[config.mk]
export PLATFORM = asap7
export DESIGN_NAME = rr_hold_arbiter
export DESIGN_NICKNAME = d
export VERILOG_FILES = /design/src/rtl/rr_hold_arb_pkg.sv /design/src/rtl/rr_prio_enc.sv /design/src/rtl/rr_hold_arbiter.sv
export SDC_FILE = /design/constraint.sdc
export NUM_CORES = 1
export LEC_CHECK = 0
export BUFFER_PORTS_ARGS = -buffer_cell BUFx3_ASAP7_75t_R
export CAP_MARGIN = 20
export CORE_ASPECT_RATIO = 0.7
export CORE_MARGIN = 1.5
export CORE_UTILIZATION = 54
export CORNER = BC
export DETAILED_ROUTE_END_ITERATION = 7
export GPL_TIMING_DRIVEN = 0
export PLACE_DENSITY = 0.9
export SYNTH_ARGS = -nofsm -noshare
export SYNTH_HDL_FRONTEND = slang
export SYNTH_SLANG_ARGS = --single-unit
[constraint.sdc]
# times in ps, capacitances in fF
create_clock -name clk -period 310 [get_ports clk]
set_input_delay 46.5 -clock clk [delete_from_list [all_inputs] [get_ports clk]]
set_output_delay 46.5 -clock clk [all_outputs]
set_load 1 [all_outputs]
[src/rtl/rr_hold_arb_pkg.sv]
// Shared helpers for the round-robin hold arbiter: priority-mask and counter-width
// functions plus the default burst length.
package rr_hold_arb_pkg;

    localparam int MAX_HOLD_DEFAULT = 4;

    // Widest requester vector the mask helper supports; callers truncate to N.
    localparam int MASK_MAXW = 256;

    function automatic int cnt_width(input int max_hold);
        return (max_hold + 1 > 2) ? $clog2(max_hold + 1) : 1;
    endfunction

    // Sets every bit above index k, so k and everything below it lose priority.
    function automatic logic [MASK_MAXW-1:0] next_mask(input logic [31:0] k);
        return ~((MASK_MAXW'(2) << k) - MASK_MAXW'(1));
    endfunction

endpackage

[src/rtl/rr_prio_enc.sv]
// Combinational lowest-set-bit finder: one-hot winner, its binary index and an any-valid flag.
module rr_prio_enc #(
    parameter int N = 32
) (
    input  logic [N-1:0]                  req,
    output logic [N-1:0]                  onehot,
    output logic [(N > 1 ? $clog2(N) : 1)-1:0] idx,
    output logic                          any
);

    localparam int IDXW = (N > 1) ? $clog2(N) : 1;

    assign onehot = req & (~req + N'(1));
    assign any    = |req;

    always_comb begin
        idx = '0;
        for (int i = N - 1; i >= 0; i--) begin
            if (req[i]) begin
                idx = IDXW'(i);
            end
        end
    end

endmodule

[src/rtl/rr_hold_arbiter.sv]
// Round-robin arbiter with a bounded grant-hold window and same-cycle grant.
// Optional owner lock input enabled by `define RR_HOLD_ARB_LOCK_EN.
module rr_hold_arbiter
    import rr_hold_arb_pkg::*;
#(
    parameter int N        = 32,
    parameter int MAX_HOLD = MAX_HOLD_DEFAULT
) (
    input  logic                                clk,
    input  logic                                reset,
    input  logic [N-1:0]                        req_i,
`ifdef RR_HOLD_ARB_LOCK_EN
    input  logic                                lock_i,
`endif
    output logic [N-1:0]                        gnt_o,
    output logic                                gnt_vld_o,
    output logic [(N > 1 ? $clog2(N) : 1)-1:0]  gnt_idx_o
);

    localparam int IDXW = (N > 1) ? $clog2(N) : 1;
    localparam int CNTW = cnt_width(MAX_HOLD);

    logic [N-1:0]    mask_q;
    logic [IDXW-1:0] owner_q;
    logic            owner_vld_q;
    logic [CNTW-1:0] hold_cnt_q;

    logic [N-1:0]    masked_req;
    logic [N-1:0]    m_onehot;
    logic [N-1:0]    u_onehot;
    logic [IDXW-1:0] m_idx;
    logic [IDXW-1:0] u_idx;
    logic            m_any;
    logic            u_any;

    logic [N-1:0]    win_onehot;
    logic [IDXW-1:0] win_idx;
    logic [N-1:0]    owner_onehot;
    logic            owner_req;
    logic            hold_ok;
    logic            lock_act;
    logic            hold_cont;

    assign masked_req = req_i & mask_q;

    rr_prio_enc #(.N(N)) u_enc_masked (
        .req    (masked_req),
        .onehot (m_onehot),
        .idx    (m_idx),
        .any    (m_any)
    );

    rr_prio_enc #(.N(N)) u_enc_unmasked (
        .req    (req_i),
        .onehot (u_onehot),
        .idx    (u_idx),
        .any    (u_any)
    );

    assign win_onehot   = m_any ? m_onehot : u_onehot;
    assign win_idx      = m_any ? m_idx : u_idx;
    assign owner_onehot = N'(1) << owner_q;
    assign owner_req    = owner_vld_q && req_i[owner_q];
    assign hold_ok      = hold_cnt_q < CNTW'(MAX_HOLD - 1);

`ifdef RR_HOLD_ARB_LOCK_EN
    assign lock_act = lock_i;
`else
    assign lock_act = 1'b0;
`endif

    // A locked owner never expires; its counter simply stops at the last hold value.
    assign hold_cont = owner_req && (hold_ok || lock_act);

    always_comb begin
        gnt_o     = '0;
        gnt_idx_o = '0;
        gnt_vld_o = 1'b0;
        if (!reset) begin
            if (hold_cont) begin
                gnt_o     = owner_onehot;
                gnt_idx_o = owner_q;
                gnt_vld_o = 1'b1;
            end else if (u_any) begin
                gnt_o     = win_onehot;
                gnt_idx_o = win_idx;
                gnt_vld_o = 1'b1;
            end
        end
    end

    always_ff @(posedge clk) begin
        if (reset) begin
            mask_q      <= '1;
            owner_q     <= '0;
            owner_vld_q <= 1'b0;
            hold_cnt_q  <= '0;
        end else if (hold_cont) begin
            if (hold_ok) begin
                hold_cnt_q <= hold_cnt_q + CNTW'(1);
            end
        end else if (u_any) begin
            owner_q     <= win_idx;
            owner_vld_q <= 1'b1;
            hold_cnt_q  <= '0;
            mask_q      <= N'(next_mask(32'(win_idx)));
        end else begin
            owner_vld_q <= 1'b0;
            hold_cnt_q  <= '0;
        end
    end

endmodule

* After elaboration in Yosys (flattened, before gate mapping) *
Cells that the tools add are included.

cells by class
  $add $sub $neg = 4
  magnitude comparators = 2
  shifts and indexed selects = 2
  muxes and demuxes = 77
  bitwise gates (word level) = 7
  reductions and logical operators = 6

operators by type and width
  kind                   number
  $mux 5                 68
  $mux 32                4
  $and 32x32->32         3
  $not 32->32            3
  $add 32x1->32 const B  2
  $reduce_or 32->1       2
  $shl 1x5->32 const A   1
  $shl 2x5->32 const A   1
  $sub 32x2->32 const B  1
  $lt 5x6->1 const B     1
  $bmux 1 s5             1
  $mux 1                 4
  $add 3x1->3 const B    1
  $lt 3x2->1 const B     1
  $logic_and 1x1->1      2
  $reduce_and 2->1       1
  $reduce_or 2->1        1
  $not 1->1              1

storage, ports and cells
  register bits = 41
  bits of input ports = 34
  output and inout port bits = 38
  word-level logic and storage cells = 102

* Depth between registers and ports, before layout *
Gate-level depths: netlist of the first run.

  word-level depth = 37
  gate-level depth with buffers = 14
  gate-level depth less buffers = 10

* By module *
From an unflattened synthesis of the first run, not the netlist that was laid out.

unflattened totals
  cells, all modules = 811
  area, all modules = 80.904 sq um

by module, submodules not included
  module           times used  cells an instance  area each (sq um)
  rr_hold_arbiter  1           543                58.189
  rr_prio_enc      2           134                11.358

* Worst setup path after synthesis of the first run *
No wires, ideal clock.

  kind = in2out
  start point = input req_i[16]
  end point = output gnt_o[7]
  arrival time = 296.2 ps
  slack = -32.7 ps
  stages = 11
  buffers on the path = 1
  cell sequence = BUFx6f > INVx4 > OA222x2 > NAND2x2 > OR4x2 > OR3x1 > OR4x2 > AND2x4 > OR2x6 > OR5x1 > AOI21x1

on the way
  cells in the longest elaborated chain, start to end = 6

ends and longest elaborated chain
  element                                                           line                                          source
  start: declaration                                                rr_hold_arbiter.sv:11                         input logic [N-1:0] req_i,
  $bmux 1 s5 or $and 32x32->32 (tied branches)                      rr_hold_arbiter.sv:63, rr_hold_arbiter.sv:44
  $mux 1 (not written as such) or $reduce_or 32->1 (tied branches)  rr_hold_arbiter.sv:63, rr_prio_enc.sv:14
  $logic_and 1x1->1 or $mux 32 (tied branches)                      rr_hold_arbiter.sv:63, rr_hold_arbiter.sv:60
  $logic_and 1x1->1 or $mux 32 (tied branches)                      rr_hold_arbiter.sv:73, rr_hold_arbiter.sv:84
  $mux 32 *                                                         rr_hold_arbiter.sv:80                         if (hold_cont) begin
  $mux 32 *                                                         rr_hold_arbiter.sv:79                         if (!reset) begin
  end: declaration                                                  rr_hold_arbiter.sv:15                         output logic [N-1:0] gnt_o,

Mark *: on every way between the ends. The rest lies on a longest branch, timed or not. The select of a mux whose other input is x is not followed.

* Worst setup path after layout of the first run *
  start point = register mask_q[30]
  end point = output gnt_o[7]

on the way
  cells in the longest elaborated chain, start to end = 6

ends and longest elaborated chain
  element                   line                    source
  start: declaration        rr_hold_arbiter.sv:23   logic [N-1:0] mask_q;
  start signal: assignment  rr_hold_arbiter.sv:106  mask_q <= N'(next_mask(32'(win_idx)));
  $and 32x32->32            rr_hold_arbiter.sv:44   assign masked_req = req_i & mask_q;
  $reduce_or 32->1          rr_prio_enc.sv:14       assign any = |req;
  $mux 32                   rr_hold_arbiter.sv:60   assign win_onehot = m_any ? m_onehot : u_onehot;
  $mux 32                   rr_hold_arbiter.sv:84   end else if (u_any) begin
  $mux 32                   rr_hold_arbiter.sv:80
  $mux 32                   rr_hold_arbiter.sv:79

No other way between the ends.

==> results of run 1 <==
-- critical path, cell delays in order, from the launching register on --
cell and delay (ps):
DFFHQNx1 43, INVx2 7, AO22x2 23, OR2x2 20, OR4x2 36, OR3x1 25, OR4x2 39, AND2x4 20
OR2x6 20, OR5x1 28, AOI21x1 11, BUFx3 16
-- layout by cell type (no fill, tap or decap), types with 4 or more instances in the layout --
master and instances:
AND2x2 36, AND2x4 9, AND3x1 19, AND4x1 8, AO21x1 52, AO221x1 13
AO222x2 4, AO22x1 13, AO32x1 39, AOI21x1 14, AOI22x1 15, BUFx2 18
BUFx3 146, BUFx4 5, BUFx4f 4, BUFx6f 26, DFFHQNx1 39, INVx1 48
INVx2 28, NAND2x1 33, NAND2x2 10, NOR2x1 29, NOR2x2 5, NOR3x1 4
OA211x2 26, OA21x2 22, OAI21x1 6, OR2x2 14, OR2x6 4, OR3x1 26
OR4x1 17, OR5x1 7
-- worst max-delay path by stage --
stage	slack, ps	to	startpoint
floorplan	-23	gnt_o[7]	req_i[17]
global placement	-72	gnt_o[7]	req_i[21]
detailed placement	-72	gnt_o[7]	req_i[21]
CTS	-67	gnt_o[7]	mask_q[30]$_SDFFE_PP1P_
global route	-74	gnt_o[7]	mask_q[31]$_SDFFE_PP1P_
finish	-73	gnt_o[7]	mask_q[30]$_SDFFE_PP1P_
-- sequential cells by signal (all words and copies together), names as in the netlist --
| signal | flops |
|---|---|
| owner_q | 5 |
| owner_vld_q | 1 |
| mask_q | 32 |
| hold_cnt_q | 3 |
-- final cells by class --
cell class | count | share of cell area [%]
inverters | 82 | 4.70
flip-flops and latches | 41 | 13.4
plain buffers | 39 | 4.80
tie cells | 1 | 0.0488
clock buffers | 8 | 1.58
multi-input cells | 461 | 56.8
well taps | 68 | 2.21
repair buffers | 158 | 16.5
-- metrics by stage --
stage | instance area (um^2) | setup TNS [ps] | instances
after floorplan | 69.1 | -89.9 | 626
after global placement | 75.7 | -1628 | 747
after detailed placement | 75.7 | -1682 | 747
after CTS | 86.1 | -1954 | 826
after global routing | 89.7 | -2287 | 858
final | 89.7 | -2204 | 858
-- metal layers --
metal / track usage (%) / share of wire (%)
M5: 1.86 / 2.8
M3: 28.0 / 45
M4: 8.31 / 24
M6: 0 / 0.37
M7: 0 / 0
M2: 33.8 / 28
-- report_power, final --
part | switching, mW | internal, mW | leakage, nW | total (mW)
Sequential | 0.0139 | 0.224 | 5.64 | 0.238
Clock | 0.0734 | 0.125 | 1.29 | 0.198
Combinational | 0.247 | 0.231 | 59.5 | 0.478
-- cells by family after synthesis --
logic type             count (synthesis)  synth area share, %
DFF                                   41                 17.6
AOI/OAI and AO/OA                    223                 38.7
and+or+nand+nor                      236                 33.0
other                                  1               0.0644
buffers and inverters                125                 10.6
-- repair_timing --
item                       in CTS  in global routing
setup endpoints to repair      50                 63
resized for setup              76                 32
pin swaps                      47                 30
cloned                          4                  1
setup buffers                  71                 34
==> results.toml, run 1 <==
[cts]
insertion_delay_ps = 44
clkSlewWorstSetupHoldPaths_ps = 19
cts_inserted_buffers = 5
clockBufferDepth = 2
hold_buffers = 0
htreeDepth = 2
clock-sinks = 41
clockRootBuffer = "BUFx4"
cts_tree = "built"

[yosys]
synth_top_area_share_pct = 17.6
synth-warning-count = 1
syn_inst = 626
ys_async_sr_fraction_pct = 0
synth_ff_type = "DFFHQNx1"
synth.distinct_cells = 45
yosysSeqAreaShare_pct = 17.6
syn_nets = 660
synth_area_leader_cell = "DFFHQNx1"
synth_seq_cells = 41
synth_commonest_cells = "INVx1, AO21x1, AND2x2, NAND2x1, DFFHQNx1"
synth_area_leaders = "DFFHQNx1, AO32x1, AO21x1, AND2x2, NAND2x1"
synth_most_common_cell = "INVx1"
syn_area_um2 = 67.9
avgSynthCellArea_um2 = 0.108

[timing]
fin_skew_ps = 3.14
final_max_slew_viol_count = 0
holdWs_ps = 38.0
fmax_mhz = 2610
finalCriticalPeriod_ps = 383
rsz0062_at_grt = "yes"
relSlewSlack_pct = 78.7
setup_slack_ps = -73.0
fin_crit_sh_pct = 124
finalHoldViolCount = 0
worst_pin_slew_ps = 68.0
setup_violations = 43

[critical_path]
ff2ff_path_depth = 12
path_max_fanout = 4
reg2reg_to = "mask_q[7]$_SDFFE_PP1P_"
cp-start-kind = "flip-flop"
r2r_setup_slack_ps = -11
arrival_ps = 337
crit_type = "flip-flop to primary output"
crit-reg2reg-launch = "mask_q[30]$_SDFFE_PP1P_"
cp.required_ps = 264
crit_path_end_kind = "primary output"

[hold_path]
min_to = "owner_q[4]$_SDFFE_PP0P_"
min_from = "reset"
min_path_type = "primary input to flip-flop"
worstHoldPathCells = 3

[routing]
ant_nets = 0
wl_per_cell_um = 3.13
drt_wl_total_um = 2690
drc = 0
wl_m3_um = 1200
wl_m4_um = 648
wl_m2_um = 753
vias_per_cell = 9.30
dr.pass1.iters = 4
drt_iter0_drc = 290
via_count = 7978

[grt]
grt_pass1_wl_um = 3740
grt_pass1_vias = 6594
grt_overflow = 0
grt_usage_pct = 14.8
grt_max_degree = 14

[power_and_ir_drop]
pwr_density_cell_nw_per_um2 = 10200
finalPower_uw = 914
peakVddDrop_v = 0.00385
power.leakage_nw = 66.5

[cells_and_area]
seqCellArea_um2 = 12.0
drive_gt1_share_pct = 50.3
post-route-util_pct = 73.3
diodes = 0
area_growth_pct = 32.1
multiInputGateArea_um2 = 50.9
fillers = 534
fin_nets = 823

[floorplanning]
die_height_um = 12.4
die-width_um = 16.4
rows = 34
num_io_pins = 72
start_util_pct = 55.4
core_um2 = 122
dieArea_um2 = 203

[flow_run]
drv_cap = 0

[placed_design]
gp_congestion = 0.641
dp_hpwl_um = 1780
numPortBuffers = 53
dp_slack_ps = -71.8

[outcome]
violations = "negative setup slack"
status = "finished with violations"
Power figures use the tool's default switching activity.
==> inputs of run 2 (changes only) <==
--- a/config.mk
+++ b/config.mk
@@ -9,11 +9,13 @@
 export CAP_MARGIN = 20
 export CORE_ASPECT_RATIO = 0.7
 export CORE_MARGIN = 1.5
-export CORE_UTILIZATION = 54
+export CORE_UTILIZATION = 55
 export CORNER = BC
 export DETAILED_ROUTE_END_ITERATION = 7
 export GPL_TIMING_DRIVEN = 0
 export PLACE_DENSITY = 0.9
 export SYNTH_ARGS = -nofsm -noshare
 export SYNTH_HDL_FRONTEND = slang
+export SYNTH_HIERARCHICAL = 1
+export SYNTH_MINIMUM_KEEP_SIZE = 0
 export SYNTH_SLANG_ARGS = --single-unit
==> constraint.sdc (replaced) <==
# times in ps, capacitances in fF
create_clock -name clk -period 310 [get_ports clk]
set_input_delay 93 -clock clk [delete_from_list [all_inputs] [get_ports clk]]
set_output_delay 93 -clock clk [all_outputs]
set_load 1 [all_outputs]
==> results.toml, run 2 <==
[outcome]
status = "finished with violations"
violations = "negative setup slack"

[cts]
cts_tree = "built"
htreeDepth = 2
cts_inserted_buffers = 5
hold_buffers = 0
clock-sinks = 41
insertion_delay_ps = 43
clockBufferDepth = 2
clockRootBuffer = "BUFx4"
clkSlewWorstSetupHoldPaths_ps = 19

[critical_path]
cp-start-kind = "primary input"
cp.required_ps = 217
ff2ff_path_depth = 22
path_max_fanout = 4
arrival_ps = 383
crit_type = "primary input to primary output"
crit_path_end_kind = "primary output"

[yosys]
yosysSeqAreaShare_pct = 14.8
synth_commonest_cells = "AND2x2, AO21x1, INVx1"
synth_seq_cells = 41
synth_most_common_cell = "AND2x2"
ys_async_sr_fraction_pct = 0
synth.distinct_cells = 39
synth_top_area_share_pct = 14.8
synth-warning-count = 34
syn_area_um2 = 80.9
avgSynthCellArea_um2 = 0.0998
synth_area_leader_cell = "DFFHQNx1"
synth_ff_type = "DFFHQNx1"
synth_area_leaders = "DFFHQNx1, AND2x2, AO21x1, AND3x1, OA21x2"
syn_nets = 845
syn_inst = 811

[power_and_ir_drop]
switching_share_pct = 36.9
peakVddDrop_v = 0.00374
switchingPower_uw = 274
p_comb_share_pct = 52.8
power.leakage_nw = 89.5
pwr-share-seq_pct = 29.7
p_clk_share_pct = 17.5
pwr_density_cell_nw_per_um2 = 7000
internal-power_uw = 469

[routing]
wl_per_cell_um = 2.69
drc = 0
ant_nets = 0
vias_per_cell = 8.39
dr.pass1.iters = 4
drt_iter0_drc = 238
wl_m2_um = 898
drt_wl_total_um = 2820
via_count = 8814
wl_m4_um = 552
wl_m3_um = 1270

[timing]
fin_crit_sh_pct = 153
worst_pin_slew_ps = 80.3
setup_slack_ps = -166
rsz0062_at_grt = "yes"
finalHoldViolCount = 0
final_max_slew_viol_count = 0
fin_skew_ps = 3.29
relSlewSlack_pct = 74.9
finalCriticalPeriod_ps = 476
tns_ps = -8732
fmax_mhz = 2100
setup_violations = 74

[hold_path]
worstHoldPathCells = 1
min_path_type = "flip-flop to flip-flop"

[cells_and_area]
layout_common_cells = "BUFx3, INVx1, AO21x1, AND2x2, AND3x1"
largest_register = "mask_q"
drive_gt1_share_pct = 47.3
largest_register_ffs = 32
final_common_cell = "BUFx3"
diodes = 0
stdcell_count = 1050
fin_nets = 1010
top_regs = "mask_q: 32 flops, owner_q: 5 flops, hold_cnt_q: 3 flops"
area_growth_pct = 31.1

[grt]
grt_pass1_vias = 7709
grt_overflow = 0
grt_pass1_wl_um = 4180
grt_usage_pct = 14.2
grt_max_degree = 13

[floorplanning]
dieArea_um2 = 230
core_um2 = 145
die_height_um = 13.1
num_io_pins = 72
rows = 37
start_util_pct = 56.0
die-width_um = 17.5

[flow_run]
drv_cap = 0

[placed_design]
dp_slack_ps = -189
place_inst = 955
dp_hpwl_um = 1960
gp_congestion = 0.657
numPortBuffers = 70
==> run 2: cell count changes after synthesis, sizes merged, moves of 16 or more <==
cell / change
AO32: -30
AO21: +47
OA211: -17
NAND2: -20
OR3: +16
AND2: +66
OA21: +27
INV: +20
AND3: +46
==> run 2: cells by family (layout without fill, tap and decap cells) <==
group,count (synthesis),after routing,synth area share (%)
buf+inv,152,317,10.6
compound gates,235,235,30.7
simple gates,382,382,43.9
flops,41,41,14.8
other cells,1,1,0.0541
==> run 2: timing repair <==
action | 4_1_cts | 5_1_grt
resized for setup | 108 | 6
pin swaps | 86 | 18
setup endpoints to repair | 74 | 74
cloned | 4 | 0
setup buffers | 74 | 11
==> run 2: power groups by stage <==
stage | registers [mW] | clock network, mW | logic (mW)
final | 0.221 | 0.130 | 0.392
after global routing | 0.221 | 0.133 | 0.401
after CTS | 0.220 | 0.128 | 0.371
after detailed placement | 0.228 | 0 | 0.315
after global placement | 0.228 | 0 | 0.312
after floorplan | 0.227 | 0 | 0.247
==> run 2: critical path: stages <==
cell and delay [ps]:
BUFx12f 10, AND2x4 14, OR4x1 30, OR4x2 36, OR4x2 34, OR2x2 22, OR5x1 33, NOR2x1 12
AND3x2 21, AND2x2 14, AO21x1 12, AND3x1 18, OA21x2 17, BUFx3 13
==> run 2: path summary, 6_finish.rpt <==
kind	from	endpoint	slack [ps]
worst max-delay path	req_i[8]	gnt_o[31]	-166
worst min register to register	hold_cnt_q[0]$_SDFFE_PP0N_	hold_cnt_q[0]$_SDFFE_PP0N_	40
worst max register to register	mask_q[10]$_SDFFE_PP1P_	mask_q[21]$_SDFFE_PP1P_	-95
worst min-delay path	hold_cnt_q[0]$_SDFFE_PP0N_	hold_cnt_q[0]$_SDFFE_PP0N_	40
==> run 2: area by class of cell <==
| type | instances | area (um^2) |
|---|---|---|
| inverter | 102 | 4.59 |
| sequential | 41 | 12.0 |
| fill | 644 | 38.5 |
| multi-input combinational | 617 | 63.7 |
| buffer | 50 | 5.60 |
| clock inverter | 1 | 0.0729 |
| tie | 1 | 0.0437 |
| timing repair buffer | 158 | 17.2 |
| tap | 74 | 2.16 |
| clock buffer | 6 | 0.744 |
==> run 2: stage by stage <==
step	utilization [%]	area, um^2	power, mW	hold slack [ps]
CTS	72.4	105	0.719	39.2
floorplan	-	83.0	0.474	37.1
global placement	63.2	91.3	0.540	38.7
finish	73.4	106	0.743	39.7
global route	73.4	106	0.755	40.9
detailed placement	63.2	91.3	0.543	39.0
==> run 2: metal layers <==
metal	global-route usage (%)	part of all wire [%]
M5	2.65	3.5
M3	27.4	45
M4	5.54	20
M2	33.3	32
M7	0	0
M6	0	0
==> inputs of run 3 (changes only) <==
--- a/config.mk
+++ b/config.mk
@@ -5,6 +5,7 @@
 export SDC_FILE = /design/constraint.sdc
 export NUM_CORES = 1
 export LEC_CHECK = 0
+export ABC_AREA = 1
 export BUFFER_PORTS_ARGS = -buffer_cell BUFx3_ASAP7_75t_R
 export CAP_MARGIN = 20
 export CORE_ASPECT_RATIO = 0.7
==> results.toml, run 3 <==
[outcome]
status = "finished with violations"
violations = "negative setup slack"

[routing]
wl_m3_um = 1630
wl_m4_um = 536
wl_m2_um = 1040
wl_per_cell_um = 2.71
vias_per_cell = 8.05
via_count = 9859
drc = 0
drt_iter0_drc = 301
ant_nets = 0
drt_wl_total_um = 3320
dr.pass1.iters = 4

[cts]
insertion_delay_ps = 46
clock-sinks = 41
clockRootBuffer = "BUFx4"
cts_tree = "built"
cts_inserted_buffers = 5
clockBufferDepth = 2
clkSlewWorstSetupHoldPaths_ps = 23
htreeDepth = 2

[critical_path]
r2r_setup_slack_ps = -50
crit_type = "primary input to primary output"
arrival_ps = 357
ff2ff_path_depth = 25
crit-reg2reg-launch = "mask_q[27]$_SDFFE_PP1P_"
path_max_fanout = 5
reg2reg_to = "mask_q[15]$_SDFFE_PP1P_"
cp.required_ps = 217
cp-start-kind = "primary input"
crit_path_end_kind = "primary output"

[cells_and_area]
area_growth_pct = 35.2
layout_common_cells = "BUFx3, NAND2x1, INVx1, AOI21x1, AND2x2"
post-route-util_pct = 76.8
multiInputGateArea_um2 = 73.5
drive_gt1_share_pct = 41.4
diodes = 0
fin_nets = 1179
top_regs = "mask_q: 32 flops, owner_q: 5 flops, hold_cnt_q: 3 flops"
largest_register = "mask_q"
final_common_cell = "BUFx3"
seqCellArea_um2 = 12.0
fillers = 597
largest_register_ffs = 32

[floorplanning]
core_um2 = 163
start_util_pct = 56.8
die-width_um = 18.5
rows = 39
die_height_um = 13.8
num_io_pins = 72
dieArea_um2 = 256

[yosys]
synth_most_common_cell = "NAND2x1"
synth_ff_type = "DFFHQNx1"
syn_area_um2 = 92.4
synth.distinct_cells = 35
avgSynthCellArea_um2 = 0.0990
synth_area_leaders = "NAND2x1, DFFHQNx1, AOI21x1, AND2x2, INVx1"
syn_nets = 967
synth_top_area_share_pct = 16.2
synth-warning-count = 34
yosysSeqAreaShare_pct = 12.9
synth_seq_cells = 41
synth_area_leader_cell = "NAND2x1"
syn_inst = 933
synth_commonest_cells = "NAND2x1, INVx1, AOI21x1"
ys_async_sr_fraction_pct = 0

[timing]
relSlewSlack_pct = 77.4
setup_slack_ps = -140
finalCriticalPeriod_ps = 450
setup_violations = 68
worst_pin_slew_ps = 72.3
fin_crit_sh_pct = 145
rsz0062_at_grt = "yes"
finalHoldViolCount = 0
final_max_slew_viol_count = 0
fmax_mhz = 2220
fin_skew_ps = 4.39

[power_and_ir_drop]
pwr_density_cell_nw_per_um2 = 7550
power.leakage_nw = 99.7
peakVddDrop_v = 0.00446

[hold_path]
worstHoldPathCells = 1
min_path_type = "flip-flop to flip-flop"
min_to = "mask_q[0]$_SDFFE_PP1P_"
min_from = "mask_q[0]$_SDFFE_PP1P_"

[grt]
grt_pass1_wl_um = 4030
grt_overflow = 0
grt_usage_pct = 12.1
grt_max_degree = 16
grt_pass1_vias = 7788

[placed_design]
dp_hpwl_um = 1960
numPortBuffers = 70
dp_slack_ps = -161
gp_congestion = 0.641

[flow_run]
drv_cap = 0
run 3: cell count changes after synthesis, moves of 15 or more:
cell | before | now
AND2x2 | 111 | 84
AND4x1 | 21 | 43
AO21x1 | 100 | 43
AOI21x1 | 28 | 99
INVx1 | 100 | 143
NAND2x1 | 22 | 171
NAND3x1 | 0 | 21
NOR2x1 | 44 | 59
OA21x2 | 49 | 14
OAI21x1 | 10 | 37
OR2x2 | 24 | 3
OR3x1 | 43 | 2
run 3: metrics by stage:
stage | cell area [um^2] | power (mW) | setup TNS [ps] | instances | hold WS (ps)
floorplan | 94.2 | 0.550 | -4336 | 933 | 38.5
global placement | 103 | 0.618 | -8071 | 1081 | 39.5
detailed placement | 103 | 0.622 | -8131 | 1081 | 40.3
CTS | 111 | 0.824 | -4847 | 1139 | 40.6
global route | 125 | 0.955 | -6025 | 1224 | 43.2
finish | 125 | 0.942 | -5728 | 1224 | 42.6
run 3: kinds of logic (layout without fill, tap and decap cells):
| kind of cell | Yosys count | after routing | synth area share, % |
|---|---|---|---|
| other cells | 1 | 1 | 0.0474 |
| flops | 41 | 41 | 12.9 |
| compound gates | 209 | 209 | 25.3 |
| simple gates | 476 | 477 | 49.5 |
| buf+inv | 206 | 418 | 12.3 |
run 3: worst max-delay path by stage:
stage                         start           end  slack (ps)  cells after the start
after CTS                 req_i[28]  gnt_idx_o[0]        -130                     21
after floorplan            req_i[5]     gnt_o[19]        -100                     15
after global placement    req_i[15]  gnt_idx_o[1]        -161                     16
after detailed placement  req_i[15]  gnt_idx_o[1]        -161                     16
final                      req_i[6]     gnt_o[31]        -140                     18
after global routing       req_i[6]     gnt_o[29]        -143                     17
run 3: power by group:
group,total [mW],switching [mW],leakage [nW],internal [mW]
combinational,0.539,0.312,93.1,0.226
clock,0.176,0.0879,1.01,0.0878
sequential,0.228,0.00875,5.57,0.219
total,0.942,0.409,99.7,0.533
run 3: what timing repair did:
| item | CTS | global route |
|---|---|---|
| setup buffers | 46 | 81 |
| pin swaps | 26 | 111 |
| gates cloned | 4 | 6 |
| setup endpoints to repair | 69 | 68 |
| hold endpoints to repair | 0 | 0 |
| resized for setup | 74 | 135 |
| hold buffers | 0 | 0 |
run 3: metal layers:
| layer | share of wire [%] | vias up | track usage (%) |
|---|---|---|---|
| M6 | 0.18 | 2 | 0 |
| M7 | 0.060 | - | 0 |
| M3 | 49 | 1132 | 23.5 |
| M1 | - | 3457 | - |
| M5 | 3.0 | 4 | 2.13 |
| M4 | 16 | 146 | 4.32 |
| M2 | 31 | 5118 | 28.7 |
run 3: critical path: stages:
cell     delay [ps]
BUFx12f          11
INVx4             7
NOR2x2            8
INVx2             9
AND3x4           22
AND2x4           15
INVx3             5
OR4x1            31
INVx2             9
AND4x1           28
INVx1            10
NOR2x1           14
AND4x1           23
AND2x2           15
AO21x1           14
NAND2x1          10
AOI21x1          10
BUFx3            15
run 3: final cells by class:
| class | instances | share of cell area [%] |
|---|---|---|
| Multi-Input combinational cell | 686 | 58.9 |
| Timing Repair Buffer | 204 | 17.4 |
| Sequential cell | 41 | 9.58 |
| Inverter | 154 | 6.51 |
| Buffer | 52 | 4.73 |
| Tap cell | 78 | 1.82 |
| Clock buffer | 6 | 0.759 |
| Clock inverter | 2 | 0.339 |
| Tie cell | 1 | 0.0350 |
